[src/rtl/eip_sequencer_pkg.sv]
// Shared definitions for the Tiny86 EIP sequencer.
//  - CMD_* command indices used by decode for control-transfer instructions.
//  - EFLAGS bit positions used by condition evaluation.
//  - 2-bit sequencer state encoding.
//  - Helper predicates classifying commands.
package eip_sequencer_pkg;

   typedef enum logic [1:0] {
      ST_RUN      = 2'd0,
      ST_WAIT_TGT = 2'd1,
      ST_HALT     = 2'd2,
      ST_FAULT    = 2'd3
   } seq_state_t;

   localparam int unsigned FLAG_CF = 0;
   localparam int unsigned FLAG_PF = 2;
   localparam int unsigned FLAG_ZF = 6;
   localparam int unsigned FLAG_SF = 7;
   localparam int unsigned FLAG_OF = 11;

   localparam logic [6:0] CMD_NOP   = 7'd0;
   localparam logic [6:0] CMD_JO    = 7'd1;
   localparam logic [6:0] CMD_JNO   = 7'd2;
   localparam logic [6:0] CMD_JB    = 7'd3;
   localparam logic [6:0] CMD_JAE   = 7'd4;
   localparam logic [6:0] CMD_JE    = 7'd5;
   localparam logic [6:0] CMD_JNE   = 7'd6;
   localparam logic [6:0] CMD_JBE   = 7'd7;
   localparam logic [6:0] CMD_JA    = 7'd8;
   localparam logic [6:0] CMD_JS    = 7'd9;
   localparam logic [6:0] CMD_JNS   = 7'd10;
   localparam logic [6:0] CMD_JP    = 7'd11;
   localparam logic [6:0] CMD_JNP   = 7'd12;
   localparam logic [6:0] CMD_JL    = 7'd13;
   localparam logic [6:0] CMD_JNL   = 7'd14;
   localparam logic [6:0] CMD_JLE   = 7'd15;
   localparam logic [6:0] CMD_JG    = 7'd16;
   localparam logic [6:0] CMD_JCXZ  = 7'd17;
   localparam logic [6:0] CMD_CALLI = 7'd18;
   localparam logic [6:0] CMD_JMPI  = 7'd19;
   localparam logic [6:0] CMD_CALLR = 7'd20;
   localparam logic [6:0] CMD_JMPR  = 7'd21;
   localparam logic [6:0] CMD_RET   = 7'd22;

   // Transfers whose target arrives late from the register file / memory.
   function automatic logic is_indirect(input logic [6:0] op);
      return (op == CMD_CALLR) || (op == CMD_JMPR) || (op == CMD_RET);
   endfunction

   // Transfers whose target is carried verbatim in the address field.
   function automatic logic is_absolute(input logic [6:0] op);
      return (op == CMD_CALLI) || (op == CMD_JMPI);
   endfunction

endpackage

[src/rtl/eip_sequencer_jcc_cond.sv]
// Combinational Jcc/JCXZ condition evaluator.
// Ports:
//   opc       in  command index
//   eflags    in  current flags
//   ecx       in  current ECX (JCXZ)
//   is_jcc    out opc is a conditional branch (Jcc or JCXZ)
//   cond_true out branch condition holds (meaningful only when is_jcc)
module jcc_cond
   import eip_sequencer_pkg::*;
(
   input  logic [6:0]  opc,
   input  logic [31:0] eflags,
   input  logic [31:0] ecx,
   output logic        is_jcc,
   output logic        cond_true
);

   logic cf, pf, zf, sf, of_f, lt;
   logic unused_flags;

   assign cf   = eflags[FLAG_CF];
   assign pf   = eflags[FLAG_PF];
   assign zf   = eflags[FLAG_ZF];
   assign sf   = eflags[FLAG_SF];
   assign of_f = eflags[FLAG_OF];
   // Signed less-than.
   assign lt   = sf ^ of_f;
   assign unused_flags = ^{eflags[31:12], eflags[10:8], eflags[5:3], eflags[1]};

   always_comb begin
      is_jcc    = 1'b1;
      cond_true = 1'b0;
      case (opc)
         CMD_JO:   cond_true = of_f;
         CMD_JNO:  cond_true = !of_f;
         CMD_JB:   cond_true = cf;
         CMD_JAE:  cond_true = !cf;
         CMD_JE:   cond_true = zf;
         CMD_JNE:  cond_true = !zf;
         CMD_JBE:  cond_true = cf | zf;
         CMD_JA:   cond_true = !cf & !zf;
         CMD_JS:   cond_true = sf;
         CMD_JNS:  cond_true = !sf;
         CMD_JP:   cond_true = pf;
         CMD_JNP:  cond_true = !pf;
         CMD_JL:   cond_true = lt;
         CMD_JNL:  cond_true = !lt;
         CMD_JLE:  cond_true = zf | lt;
         CMD_JG:   cond_true = !zf & !lt;
         CMD_JCXZ: cond_true = (ecx == 32'd0);
         default:  is_jcc    = 1'b0;
      endcase
   end

endmodule

[src/rtl/eip_sequencer.sv]
// Tiny86 EIP sequencer: owns architectural EIP and retires one instruction
// per accepted handshake, selecting sequential / relative / absolute /
// indirect next-EIP. Indirect transfers without a same-cycle target park in
// WAIT_TGT until tgt_valid.
// Ports:
//   clk, rst                 clock, synchronous active-high reset
//   in_valid / in_ready      decode handshake
//   opc, instr_len, address  decoded command, length, displacement/target
//   eflags, ecx              condition inputs
//   tgt_valid, tgt           late indirect target
//   halt_req                 stop request
//   eip, eip_valid           fetch address and its validity
//   retired, taken           one-cycle retire pulse, and taken qualifier
//   halted, fault            sticky terminal states
module eip_sequencer
   import eip_sequencer_pkg::*;
#(
   parameter logic [31:0] RESET_EIP     = 32'h0000_0000,
   parameter int unsigned MAX_INSTR_LEN = 15
) (
   input  logic        clk,
   input  logic        rst,
   input  logic        in_valid,
   output logic        in_ready,
   input  logic [6:0]  opc,
   input  logic [3:0]  instr_len,
   input  logic [31:0] address,
   input  logic [31:0] eflags,
   input  logic [31:0] ecx,
   input  logic        tgt_valid,
   input  logic [31:0] tgt,
   input  logic        halt_req,
   output logic [31:0] eip,
   output logic        eip_valid,
   output logic        retired,
   output logic        taken,
   output logic        halted,
   output logic        fault
);

   seq_state_t  state_q, state_d;
   logic [31:0] eip_q, eip_d;
   logic        retired_q, retired_d;
   logic        taken_q, taken_d;
   logic        halt_pend_q, halt_pend_d;

   logic        accept, len_bad, is_jcc, cond_true;
   logic [31:0] seq, rel;

   jcc_cond u_jcc_cond (
      .opc       (opc),
      .eflags    (eflags),
      .ecx       (ecx),
      .is_jcc    (is_jcc),
      .cond_true (cond_true)
   );

   assign accept  = in_valid && (state_q == ST_RUN);
   assign len_bad = (instr_len == 4'd0) || (32'(instr_len) > MAX_INSTR_LEN);
   assign seq     = eip_q + 32'(instr_len);
   assign rel     = seq + address;

   always_ff @(posedge clk) begin
      if (rst) begin
         state_q     <= ST_RUN;
         eip_q       <= RESET_EIP;
         retired_q   <= 1'b0;
         taken_q     <= 1'b0;
         halt_pend_q <= 1'b0;
      end else begin
         state_q     <= state_d;
         eip_q       <= eip_d;
         retired_q   <= retired_d;
         taken_q     <= taken_d;
         halt_pend_q <= halt_pend_d;
      end
   end

   // Next state. A halt request arriving with or during an indirect wait is
   // remembered and applied once the target resolves.
   always_comb begin
      state_d     = state_q;
      halt_pend_d = halt_pend_q;
      case (state_q)
         ST_RUN: begin
            if (accept && len_bad) begin
               state_d = ST_FAULT;
            end else if (accept && is_indirect(opc) && !tgt_valid) begin
               state_d     = ST_WAIT_TGT;
               halt_pend_d = halt_req;
            end else if (halt_req) begin
               state_d = ST_HALT;
            end
         end
         ST_WAIT_TGT: begin
            if (tgt_valid) begin
               state_d     = (halt_pend_q || halt_req) ? ST_HALT : ST_RUN;
               halt_pend_d = 1'b0;
            end else begin
               halt_pend_d = halt_pend_q || halt_req;
            end
         end
         default: ;
      endcase
   end

   // Next EIP and retire/taken pulses.
   always_comb begin
      eip_d     = eip_q;
      retired_d = 1'b0;
      taken_d   = 1'b0;
      if (accept && !len_bad) begin
         if (is_jcc) begin
            eip_d     = cond_true ? rel : seq;
            retired_d = 1'b1;
            taken_d   = cond_true;
         end else if (is_absolute(opc)) begin
            eip_d     = address;
            retired_d = 1'b1;
            taken_d   = 1'b1;
         end else if (is_indirect(opc)) begin
            if (tgt_valid) begin
               eip_d     = tgt;
               retired_d = 1'b1;
               taken_d   = 1'b1;
            end
         end else begin
            eip_d     = seq;
            retired_d = 1'b1;
         end
      end else if (state_q == ST_WAIT_TGT && tgt_valid) begin
         eip_d     = tgt;
         retired_d = 1'b1;
         taken_d   = 1'b1;
      end
   end

   assign eip       = eip_q;
   assign in_ready  = (state_q == ST_RUN);
   assign eip_valid = (state_q == ST_RUN);
   assign retired   = retired_q;
   assign taken     = taken_q;
   assign halted    = (state_q == ST_HALT);
   assign fault     = (state_q == ST_FAULT);

endmodule
[config.mk]
export PLATFORM = asap7
export DESIGN_NAME = eip_sequencer
export DESIGN_NICKNAME = d
export VERILOG_FILES = /design/src/rtl/eip_sequencer_pkg.sv /design/src/rtl/eip_sequencer_jcc_cond.sv /design/src/rtl/eip_sequencer.sv
export SDC_FILE = /design/constraint.sdc
export NUM_CORES = 1
export LEC_CHECK = 0
export BUFFER_PORTS_ARGS = -buffer_cell BUFx2_ASAP7_75t_R
export CAP_MARGIN = 20
export CORE_MARGIN = 1
export CORE_UTILIZATION = 58
export CORNER = WC
export CTS_CLUSTER_SIZE = 25
export DETAILED_ROUTE_END_ITERATION = 8
export GPL_TIMING_DRIVEN = 0
export PLACE_DENSITY_LB_ADDON = 0.08
export SYNTH_ARGS = -nofsm -noshare
export SYNTH_HDL_FRONTEND = slang
export SYNTH_SLANG_ARGS = --single-unit
[constraint.sdc]
# times in ps, capacitances in fF
create_clock -name clk -period 1490 [get_ports clk]
set_input_delay 447 -clock clk [delete_from_list [all_inputs] [get_ports clk]]
set_output_delay 447 -clock clk [all_outputs]
set_load 2 [all_outputs]
Word level (Yosys, flattened, before mapping)
Index checks and enable logic that the tools add are counted.
{"block": "totals", "ff_bits": 37, "inputBits": 144, "output_inout_bits": 38, "wordCells": 98}
{"block": "classes", "n_addsub": 2, "eq_ne": 30, "mux": 29, "bitwise": 5, "reduce_logical": 27}
{"cell": "$mux 32", "count": 7}
{"cell": "$eq 7x4->1 const B", "count": 8}
{"cell": "$eq 7x5->1 const B", "count": 7}
{"cell": "$add 32x32->32", "count": 1}
{"cell": "$add 32x4->32", "count": 1}
{"cell": "$logic_not 32->1", "count": 1}
{"cell": "$eq 7x3->1 const B", "count": 4}
{"cell": "$pmux 1 s17", "count": 1}
{"cell": "$reduce_or 17->1", "count": 1}
{"cell": "$eq 7x2->1 const B", "count": 2}
{"cell": "$mux 1", "count": 14}
{"cell": "$mux 2", "count": 5}
{"cell": "$logic_not 1->1", "count": 8}
{"cell": "$eq 7x1->1 const B", "count": 1}
{"cell": "$logic_and 1x1->1", "count": 6}
{"cell": "$reduce_and 3->1", "count": 2}
{"cell": "$ne 5x4->1 const B", "count": 1}
{"cell": "$eq 2x2->1 const B", "count": 2}
{"cell": "$logic_not 4->1", "count": 1}
{"cell": "$logic_or 1x1->1", "count": 4}
{"cell": "$ne 2x2->1 const B", "count": 2}
{"cell": "$ne 4x2->1 const B", "count": 1}
{"cell": "$pmux 2 s2", "count": 1}
{"cell": "$reduce_bool 2->1", "count": 2}
{"cell": "other kinds (8)", "count": 10}

Longest topological paths before layout
Gate-level depths: netlist of the first run.
{"block": "depth", "depth_word": 8, "ltp_mapped": 21, "mapped_depth_nobuf": 20}

Cells and area by module
A second synthesis of the first run with hierarchy kept.
{"block": "unflattened", "cells_unflattened": 1065, "hier_area_um2": 116.553}
{"module": "eip_sequencer", "n_inst": 1, "cells_each": 1010, "area_each_um2": 110.516, "seq_area_each_um2": 10.789}
{"module": "jcc_cond", "n_inst": 1, "cells_each": 55, "area_each_um2": 6.036, "seq_area_each_um2": 0.000}

Least setup slack after synthesis of the first run
No wires, ideal clock.
{"block": "synth_path", "path_kind": "input port to flip-flop", "startpoint": "input instr_len[0]", "endpoint": "register eip_q[22] (netlist: eip[22])", "setup_time_ps": 8.5, "arrival_ps": 1429.5, "t_required_ps": 1481.5, "path_slack_ps": 52.0, "path_stages": 19, "n_path_buf": 1, "path_cell_list": "AND2x2 > FAx1 > FAx1 > FAx1 > INVx1 > FAx1 > AND2x2 > OA211x2 > OA33x2 > OA221x2 > OA33x2 > OAI21x1 > AO221x1 > AO21x1 > XNOR2x2 > AND3x1 > OR4x1 > AO32x1 > BUFx2"}
{"block": "synth_between", "elab_chain_cells": 5, "word_cells_on_any_way": 13, "classes_between": "add/sub: 2; eq/ne: 1; mux: 5; reduce/logical: 5"}
{"item": "from (decl)", "line_no": "eip_sequencer.sv:26", "source": "input logic [3:0] instr_len,"}
{"item": "$add 32x4->32 or $logic_not 4->1 (tied branches)", "line_no": "eip_sequencer.sv:60, eip_sequencer.sv:59"}
{"item": "$add 32x32->32, or another cell as far along", "line_no": "eip_sequencer.sv:61", "source": "assign rel = seq + address;"}
{"item": "$mux 32, or another cell as far along", "line_no": "eip_sequencer.sv:114", "source": "eip_d = cond_true ? rel : seq;"}
{"item": "$mux 32, or another cell as far along", "line_no": "eip_sequencer.sv:113", "source": "if (is_jcc) begin"}
{"item": "$mux 32 or $reduce_and 2->1 (tied branches)"}
{"item": "to (signal assigned)", "line_no": "eip_sequencer.sv:72", "source": "eip_q <= eip_d;"}
{"item": "to (decl)", "line_no": "eip_sequencer.sv:42", "source": "logic [31:0] eip_q, eip_d;"}
Parallel ways exist; a longest one is shown, timed or not.
A chain may end at the register's enable or synchronous reset.

Final worst setup path of the first run
Same ends and word-level chain as after synthesis.

==> results.md, run 1 <==
- Top Ports: between 150 and 200
- Number of buffers added on ports: 140
- Crit end category: register
- Max-slew headroom: between 40% and 50%
- Syn avg cell area: 0.110 um2
- Share of cells above drive strength 1: 47.3%
- Post-DP Area: about 130 um2
- Kind of critical path: in2reg
- Die area: 269 um2
- Initial DRT Pass Iterations: 4
- Maximum clock path buffer count: 2
- Core region area: 206 um2
- WL M3: 1760 um
- Total Routing Usage GR: between 10% and 20%
- Synth top area share: 9.73%
- Pin count of the biggest net entering global routing: 13
- Setup ws final: between 30 and 40 ps
- Worst-Skew Late Latency: about 88 ps
- Hold-fix buffers at CTS: 0
- Fin util: 65.6%
- Max Clock Skew: about 6.4 ps
- Yosys top cell by area: XNOR2x2
- Core Rows: 53
- Final Instance Area: 135 um2
- Final hold viol count: 0
- CP Launch Type: input pin
- Die W: around 16 um
- DP Worst Slack: -91.3 ps
- HPWL Detailed: 2910 um
- Pins Over Slew Limit: 0
- Most common cell after layout, fill and taps aside: BUFx2
- Initial Util: 58.5%
- CP Launch Point: instr_len[0]
- First-pass GRT wire length: 5480 um
- Final Cycle Share: 97.5%
- Tightest Pin Transition: 168 ps
- Final wirelength: 3710 um
- CTS root buffer: BUFx4
- Final nets: approximately 1400
- Clk slew on worst S/H paths: 42 ps
- Area Growth Syn to Fin: 12.1%
- CP Data Required Time: 1578 ps
- Unrepaired setup endpoints after global routing: false
- Synth Warn #: 1
- Max Freq: 688 MHz
- TritonCTS Buffers: 5
- Main synth FF type: DFFHQNx1
- Seq/Total Area, Yosys: 8.97%
- Post-Syn Area: 120 um2
- Worst R2R Setup Slack: between 300 and 400 ps
- Top Metal Used: M6
- Yosys cell types: 46
- Max-cap check violation count: 0
- CP max FO: 5
- Reg-to-Reg End: eip[22]
- Reg2reg path depth: 21
- WL M2: 1190 um
- TritonCTS clock tree: done
- PD cells: 924 nW/um2
- Most frequent cells in the layout: 226 x BUFx2, 115 x AO21x1, 94 x INVx1, 75 x OA211x2, 74 x NAND2x1
- Die Span Y: 16.4 um
- Inserted Diodes: 0
- VDD IR-drop max: a little under 0.6 mV
- Outcome: completed
- CP Capture Point: eip[22]
- HP Class: reg2reg
- Largest cells by area after synthesis: XNOR2x2 9.7%, DFFHQNx1 9.0%, AO21x1 8.4%
- R2r startpoint: eip[0]
- Vias: approximately 12000
- Final Critical Period: 1453 ps
- FF+latch count, synth: 37
- Ys async rst share: 0%
- Final GP Congestion: 0.659
- Via/cell ratio: 8.83
- Clk sink count: 37
- CP arrival: 1542 ps
- Number of global-route vias before repair: about 11000
- M4 Wirelength: 613 um
- Antenna viol nets, final: 0
- Final setup fails: 0
- Wire per inst: roughly 2.7 um
- GRT overflow: 0
- Post-synthesis cell count: 1098
- H-tree Lvls: 2
- Syn nets: 1246
- Drt drc: 0
- Initial DRC count: 235
- Pleak: approximately 1700 nW
==> critical path, cell delays in order <==
cell     delay (ps)
BUFx2            31
AND2x2           35
FAx1             98
BUFx3            42
FAx1             44
FAx1             67
INVx1            43
FAx1             72
AND2x2           54
OA211x2          52
OA33x2           62
OA221x2          51
OA33x2           63
OAI21x1          38
AO221x1          77
AO21x1           43
XNOR2x2          60
AND3x1           28
OR4x1            50
AO32x1           48
BUFx2            29
==> power by group <==
part           internal, mW  leakage (nW)  switching, mW
clock                0.0112          21.1         0.0101
sequential           0.0255          98.2        0.00146
combinational        0.0375          1600         0.0371
total                0.0742          1710         0.0487
==> cell usage after synthesis (4+ instances only) <==
cell      instances
NAND2x1          74
AO32x1           20
BUFx2            85
AO211x2           9
XNOR2x2          73
AOI21x1          16
XOR2x2           13
NOR2x1           30
AO31x2            6
AND4x1           23
OA21x2           47
INVx1            94
AO22x1            6
OA221x2           5
NOR3x1            7
NAND3x1           5
OR5x1            11
OR3x1            48
AND2x2           64
OR4x1            38
MAJx2            17
OAI21x1          16
AO21x1          115
AO221x1          24
AND3x1           64
OA31x2            5
OR2x2            23
AND5x1            5
AOI211x1         12
OA211x2          75
BUFx3             5
DFFHQNx1         37
FAx1              4
AOI221x1          5
==> repair_timing <==
item                       in CTS  in global routing
setup endpoints to repair       0                  3
gates resized for setup         0                  0
setup buffers                   0                  2
==> layout make-up <==
| type | count | area (um2) |
|---|---|---|
| repair buffers | 142 | 10.4 |
| plain buffers | 94 | 7.16 |
| clock inverters | 1 | 0.0729 |
| inverters | 95 | 4.17 |
| fillers | 1256 | 70.6 |
| flip-flops and latches | 37 | 10.8 |
| well taps | 106 | 3.09 |
| multi-input cells | 872 | 98.2 |
| clock buffers | 7 | 1.06 |
==> stage by stage <==
step / total power, mW / TNS [ps] / std cells / hold WS, ps
floorplan: 0.0878 / 0 / 1098 / 82.5
global placement: 0.102 / -407 / 1344 / 91.7
detailed placement: 0.103 / -447 / 1344 / 88.3
CTS: 0.123 / 0 / 1352 / 90.6
global route: 0.128 / 0 / 1354 / 94.0
finish: 0.125 / 0 / 1354 / 92.1
==> per-layer routing <==
metal	track usage, %	vias to the layer above
M7	0	-
M4	5.57	173
M2	36.2	6292
M1	-	4319
M3	33.6	1174
M6	0.190	0
M5	3.62	4
==> sequential cells by signal, indices dropped and copies added (netlist names) <==
name / flops
eip: 32
taken: 1
halt_pend_q: 1
state_q: 2
retired: 1
==> worst min path at each step <==
| stage | endpoint | cells after the start | slack [ps] | start |
|---|---|---|---|---|
| global placement | eip[1] | 1 | 92 | eip[1] |
| CTS | eip[1] | 1 | 91 | eip[1] |
| global route | eip[1] | 1 | 94 | eip[1] |
| finish | eip[1] | 1 | 92 | eip[1] |
| floorplan | eip[1] | 1 | 82 | eip[1] |
| detailed placement | eip[1] | 1 | 88 | eip[1] |
==> kinds of logic after synthesis <==
group / count (synthesis) / synth area share (%)
compound gates: 370 / 36.7
xor+xnor: 87 / 11.6
fa+ha+maj: 21 / 2.53
buf+inv: 189 / 9.41
flops: 37 / 8.97
simple gates: 394 / 30.7
(Power assumes the default switching activity.)
==> run 2: changes to the inputs <==
--- a/config.mk
+++ b/config.mk
@@ -7,6 +7,7 @@
 export LEC_CHECK = 0
 export BUFFER_PORTS_ARGS = -buffer_cell BUFx2_ASAP7_75t_R
 export CAP_MARGIN = 20
+export CORE_ASPECT_RATIO = 0.5
 export CORE_MARGIN = 1
 export CORE_UTILIZATION = 58
 export CORNER = WC
==> run 2 against run 1 <==
Net effect: non-clock buffer count is 2 higher; clock skew is 0.59 ps lower; count of clock-buffer cells in the layout stayed put; worst setup slack better by 0.62 ps; cell count is 2.3% lower; sequential power hardly changed; critical path depth stayed put; routed wire length is 3.3% higher; register-to-register slack better by 2 ps; combinational power is 0.9% higher; sequential cell count stayed put.
==> results.md, run 2 (synthesis gave the netlist of run 1 again) <==
- Die Span Y: 12.2 um
- Logic pwr share: 64.5%
- Setup ws final: 37.1 ps
- Clk slew on worst S/H paths: 35 ps
- Outcome: completed
- Pin count of the biggest net entering global routing: 11
- Top Ports: 182
- Hold Startpoint: eip[1]
- Initial DRC count: 291
- Inserted Diodes: 0
- Unrepaired setup endpoints after global routing: false
- Final hold viol count: 0
- Max reg flops: 32
- Number of global-route vias before repair: 10742
- Initial DRT Pass Iterations: 4
- Max Freq: 688 MHz
- Psw: just under 0.05 mW
- Final GP Congestion: between 0.6 and 0.7
- Hold path depth: 1
- Final setup fails: 0
- Wire per inst: 2.90 um
- Hold slack final: 91.2 ps
- CP Data Required Time: 1577 ps
- Reg2reg path depth: 21
- Vias: 11994
- Worst stage delay on the critical path: 95 ps
- Die W: 22.4 um
- Most common cell after layout, fill and taps aside: BUFx2
- R2r startpoint: eip[0]
- VDD IR-drop max: about 0.48 mV
- Reg-to-Reg End: eip[22]
- HP Class: reg2reg
- Worst R2R Setup Slack: 302 ps
- Pins Over Slew Limit: 0
- Number of buffers added on ports: 140
- HPWL Detailed: 3110 um
- Final nets: around 1400
- Crit-path most repeated cell: FAx1
- Via/cell ratio: 9.07
- CP Launch Point: instr_len[0]
- CP cell instances: BUFx2, AND2x2, FAx1, BUFx3, FAx1, FAx1, INVx1, FAx1, AND2x2, OA211x2, OA33x2, OA221x2, OA33x2, OAI21x1, AO221x1, AO21x1, XNOR2x2, AND3x1, OR4x1, AO32x1, BUFx2
- Switch share: 40.3%
- Pleak: 1710 nW
- CP max FO: 5
- Crit end category: register
- Antenna viol nets, final: 0
- Final wirelength: 3830 um
- CP Launch Type: input pin
- Most frequent cells in the layout: 229 x BUFx2, 115 x AO21x1, 94 x INVx1, 75 x OA211x2, 74 x NAND2x1
- Clk sink count: 37
- Non-filler cells, final: 1323
- Final Instance Area: around 130 um2
- CTS root buffer: BUFx4
- Kind of critical path: in2reg
- Final Cycle Share: a little over nine tenths
- TritonCTS clock tree: done
- Int Power: 0.0695 mW
- Dpl cells: 1312
- Post-cts sizing count: 0
- Flop pwr share: between 20 and 25%
- Drt drc: 0
- GRT overflow: 0
- Worst-Skew Late Latency: between 80 and 90 ps
- Max-slew headroom: 54.7%
- Post-DP Area: 133 um2
- Share of cells above drive strength 1: 47.3%
- Die area: 273 um2
- CP arrival: between 1500 and 2000 ps
- Maximum clock path buffer count: 2
- Final Critical Period: 1453 ps
- Tightest Pin Transition: 145 ps
- DP Worst Slack: -122 ps
- Max-cap check violation count: 0
- Total Routing Usage GR: between 10% and 20%
- CP Capture Point: eip[22]
- Clock power share: 12.8%
- Max Clock Skew: 5.83 ps
- TritonCTS Buffers: 5
- Max stage delay cell, worst path: FAx1
- Area Growth Syn to Fin: 11.1%
- Initial Util: 59.3%
- Core Rows: 37
- PD cells: 892 nW/um2
- First-pass GRT wire length: approximately 5700 um
- H-tree Lvls: 2
- Core region area: 203 um2
## run 2: cell type report
| type | count | area [um2] |
|---|---|---|
| flip-flops and latches | 37 | 10.8 |
| well taps | 74 | 2.16 |
| fillers | 1233 | 69.1 |
| repair buffers | 144 | 10.5 |
| inverters | 95 | 4.17 |
| multi-input cells | 872 | 98.2 |
| clock buffers | 7 | 0.700 |
| plain buffers | 94 | 7.16 |
## run 2: worst min-delay path by stage
stage	slack, ps	end
after floorplan	82	eip[1]
after global placement	86	eip[1]
after detailed placement	91	eip[1]
after CTS	92	eip[1]
after global routing	98	eip[1]
final	91	eip[1]
## run 2: timing repair
action                                  in CTS  in global routing
pin swaps                                    1                  1
endpoints found under the setup margin       3                  1
setup buffers                                2                  2
hold buffers                                 0                  0
## run 2: layer usage
metal	track usage, %	up-vias	routed length [um]
M5	3.21	4	111
M1	-	4321	-
M2	38.5	6302	1290
M3	31.8	1221	1730
M4	5.82	146	696
M7	0	-	0
M6	0	0	6
## run 2: power groups by stage
stage                     sequential [mW]  combinational (mW)  clock (mW)
after floorplan                    0.0278              0.0601           0
after detailed placement           0.0281              0.0750           0
after global placement             0.0280              0.0744           0
final                              0.0271              0.0769      0.0152
after CTS                          0.0271              0.0756      0.0150
after global routing               0.0273              0.0794      0.0158
## run 2: through the flow
step / setup TNS [ps] / power [mW] / utilization, %
after floorplan: 0 / 0.0878 / -
after global placement: -577 / 0.102 / 65.4
after detailed placement: -745 / 0.103 / 65.4
after CTS: 0 / 0.118 / 65.8
after global routing: 0 / 0.122 / 65.9
final: 0 / 0.119 / 65.9
## run 2: worst max-delay path: cells and delay by family
| kind | cells | cell delay (ps) |
|---|---|---|
| and+or+nand+nor | 4 | 167 |
| buffers and inverters | 4 | 147 |
| AOI/OAI and AO/OA | 8 | 444 |
| xor gates and xnor gates | 1 | 59 |
| adders and majority gates | 4 | 270 |
==> run 3: changes to the inputs <==
--- a/config.mk
+++ b/config.mk
@@ -5,6 +5,7 @@
 export SDC_FILE = /design/constraint.sdc
 export NUM_CORES = 1
 export LEC_CHECK = 0
+export ABC_AREA = 1
 export BUFFER_PORTS_ARGS = -buffer_cell BUFx2_ASAP7_75t_R
 export CAP_MARGIN = 20
 export CORE_ASPECT_RATIO = 0.5
@@ -14,6 +15,7 @@
 export CTS_CLUSTER_SIZE = 25
 export DETAILED_ROUTE_END_ITERATION = 8
 export GPL_TIMING_DRIVEN = 0
+export MAX_ROUTING_LAYER = M5
 export PLACE_DENSITY_LB_ADDON = 0.08
 export SYNTH_ARGS = -nofsm -noshare
 export SYNTH_HDL_FRONTEND = slang
==> run 3 against run 2 <==
Net effect: worst setup slack better by 240 ps; non-clock buffer count is 35 lower; clock power is 3% higher; critical endpoint is now eip[28]; via count is 4.3% lower; largest power group unchanged; sequential share of layout area is 0.29 points lower.
==> results.md, run 3 <==
- Post-synth top cells: 198 x INVx1, 142 x NAND2x1, 125 x NOR2x1, 125 x OAI21x1
- CTS root buffer: BUFx4
- Largest family of logic cells by synthesized area: compound AO/OA/AOI/OAI gates
- PnR Total Power: 0.133 mW
- PD cells: 956 nW/um2
- Post-synthesis cell count: 1231
- Largest cells by area after synthesis: OAI21x1 12%, AOI21x1 11%, NAND2x1 10%
- Number of global-route vias before repair: roughly 11000
- Syn avg cell area: approximately 0.10 um2
- Seq/Total Area, Yosys: 8.67%
- Synth Warn #: 1
- Main synth FF type: DFFHQNx1
- First-pass GRT wire length: between 5000 and 6000 um
- Clk slew on worst S/H paths: 37 ps
- TritonCTS Buffers: 5
- Hold slack final: around 100 ps
- Final Critical Period: 1212 ps
- Post-synthesis adder-cell area fraction: 1.18%
- TritonCTS clock tree: done
- R2r startpoint: eip[1]
- Unrepaired setup endpoints after global routing: false
- CP max FO: 6
- Inserted Diodes: 0
- VDD IR-drop max: ~0.46 mV
- CP arrival: between 1000 and 1500 ps
- Max reg flops: 32
- CP Launch Type: input pin
- Die W: 22.7 um
- Die Span Y: 12.4 um
- Max-slew headroom: ~45%
- Post-cts sizing count: 0
- Yosys top cell by area: OAI21x1
- Share of cells above drive strength 1: a little over a quarter
- Register Area: around 11 um2
- Fin util: 65.3%
- Most numerous cell in the Yosys netlist: INVx1
- H-tree Lvls: 2
- Setup TNS Final: 0 ps
- CP Data Required Time: between 1500 and 2000 ps
- Number of buffers added on ports: 153
- Wire per inst: approximately 2.5 um
- Post-synthesis compound-gate area fraction: 39.6%
- Multi-input logic area: about 100 um2
- Area Growth Syn to Fin: 11.4%
- Post-Syn Area: 125 um2
- Initial Util: 58.7%
- CP Launch Point: instr_len[0]
- Total Routing Usage GR: 20.3%
- Yosys cell types: 38
- Final wirelength: 3620 um
- Kind of critical path: in2reg
- Outcome: completed
- Final GP Congestion: between 0.7 and 0.8
- Final nets: between 1500 and 2000
- Top Ports: 182
- Vias: 11482
- HPWL Detailed: 3130 um
- Final setup fails: 0
- Clk sink count: 37
- Fill count: between 1000 and 1500
- Max Freq: just over 800 MHz
- Antenna viol nets, final: 0
- Via/cell ratio: a little under 8
- Max Clock Skew: 5.11 ps
- Initial DRC count: 131
- Crit end category: register
- Tightest Pin Transition: 176 ps
- Core region area: 212 um2
- XOR/XNOR Fraction of Synth Area: 3.88%
- Max-cap check violation count: 0
- Drt drc: 0
- Simple-Gate Fraction of Synth Area: 36.2%
- Pin count of the biggest net entering global routing: 12
- Post-DP Area: 138 um2
- Final Cycle Share: 81.4%
- FF+latch count, synth: 37
- Hold Startpoint: eip[31]
- HP Class: reg2reg
- Die area: 281 um2
- Reg2reg path depth: 19
- Hold path depth: 2
- Setup Buffers After CTS: 0
- Most frequent cells in the layout: 198 x INVx1, 198 x BUFx2, 142 x NAND2x1, 125 x NOR2x1, 125 x OAI21x1
- Ys async rst share: 0%
- Syn nets: 1379
- Worst-Skew Late Latency: 87 ps
- Synth top area share: a little under an eighth
- Maximum clock path buffer count: 2
- Final hold viol count: 0
- Pins Over Slew Limit: 0
- Pleak: 1640 nW
- Core Rows: 38
- Hold-fix buffers at CTS: 0
- Final Instance Area: 139 um2
- Initial DRT Pass Iterations: 4
- GRT overflow: 0
run 3: cell count changes after synthesis, sizes merged, moves of 39 or more:
cell / change
AOI21: +101
BUF: -44
XNOR2: -67
NAND3: +43
AND3: -39
OA211: -68
INV: +110
NAND2: +75
NOR2: +99
OAI21: +109
run 3: cell type report:
| cell class | instances | area share, % |
|---|---|---|
| multi-input cells | 939 | 72.6 |
| clock inverters | 1 | 0.0526 |
| well taps | 76 | 1.60 |
| inverters | 205 | 6.55 |
| clock buffers | 7 | 0.505 |
| plain buffers | 50 | 2.86 |
| repair buffers | 153 | 8.04 |
| flip-flops and latches | 37 | 7.78 |
run 3: cells by family after synthesis:
kind of cell | after synthesis
AOI/OAI and AO/OA | 456
and+or+nand+nor | 444
buffers and inverters | 255
DFF | 37
xor gates and xnor gates | 30
adders and majority gates | 9
run 3: stage by stage:
stage	std cells	worst slack, ps
2_1_floorplan	1231	304
3_3_place_gp	1460	199
3_5_place_dp	1460	187
4_1_cts	1468	280
5_1_grt	1468	231
6_report	1468	278
run 3: path summary, 6_finish.rpt:
kind	to	slack, ps
hold / removal	eip[31]	99
setup reg to reg	eip[28]	560
hold reg to reg	eip[31]	99
setup / recovery	eip[28]	278
run 3: critical path: stages:
cell and delay, ps:
BUFx2 23, INVx1 18, NOR2x1 26, FAx1 43
INVx1 49, OAI21x1 28, AOI21x1 88, NAND3x1 60
NOR2x1 58, NAND2x1 49, INVx2 38, OAI21x1 28
NAND2x1 47, NOR2x1 48, NAND2x1 46, NOR2x1 41
NAND3x1 38, AOI21x1 24, OAI21x1 30, AOI21x1 23
OAI21x1 20
run 3: report_power, final:
group	total, mW	internal [mW]	switching [mW]
clock	0.0157	0.00644	0.00921
combinational	0.0876	0.0348	0.0513
sequential	0.0293	0.0263	0.00290
run 3: layer usage:
metal / routed length (um) / share of wire, % / vias to the layer above / global-route usage, %
M7: 0 / 0 / - / -
M6: 0 / 0 / 0 / -
M5: 97 / 2.7 / 0 / 2.56
M4: 488 / 13 / 127 / 4.12
M3: 1720 / 47 / 872 / 32.4
M2: 1320 / 36 / 6084 / 36.3
M1: - / - / 4399 / -
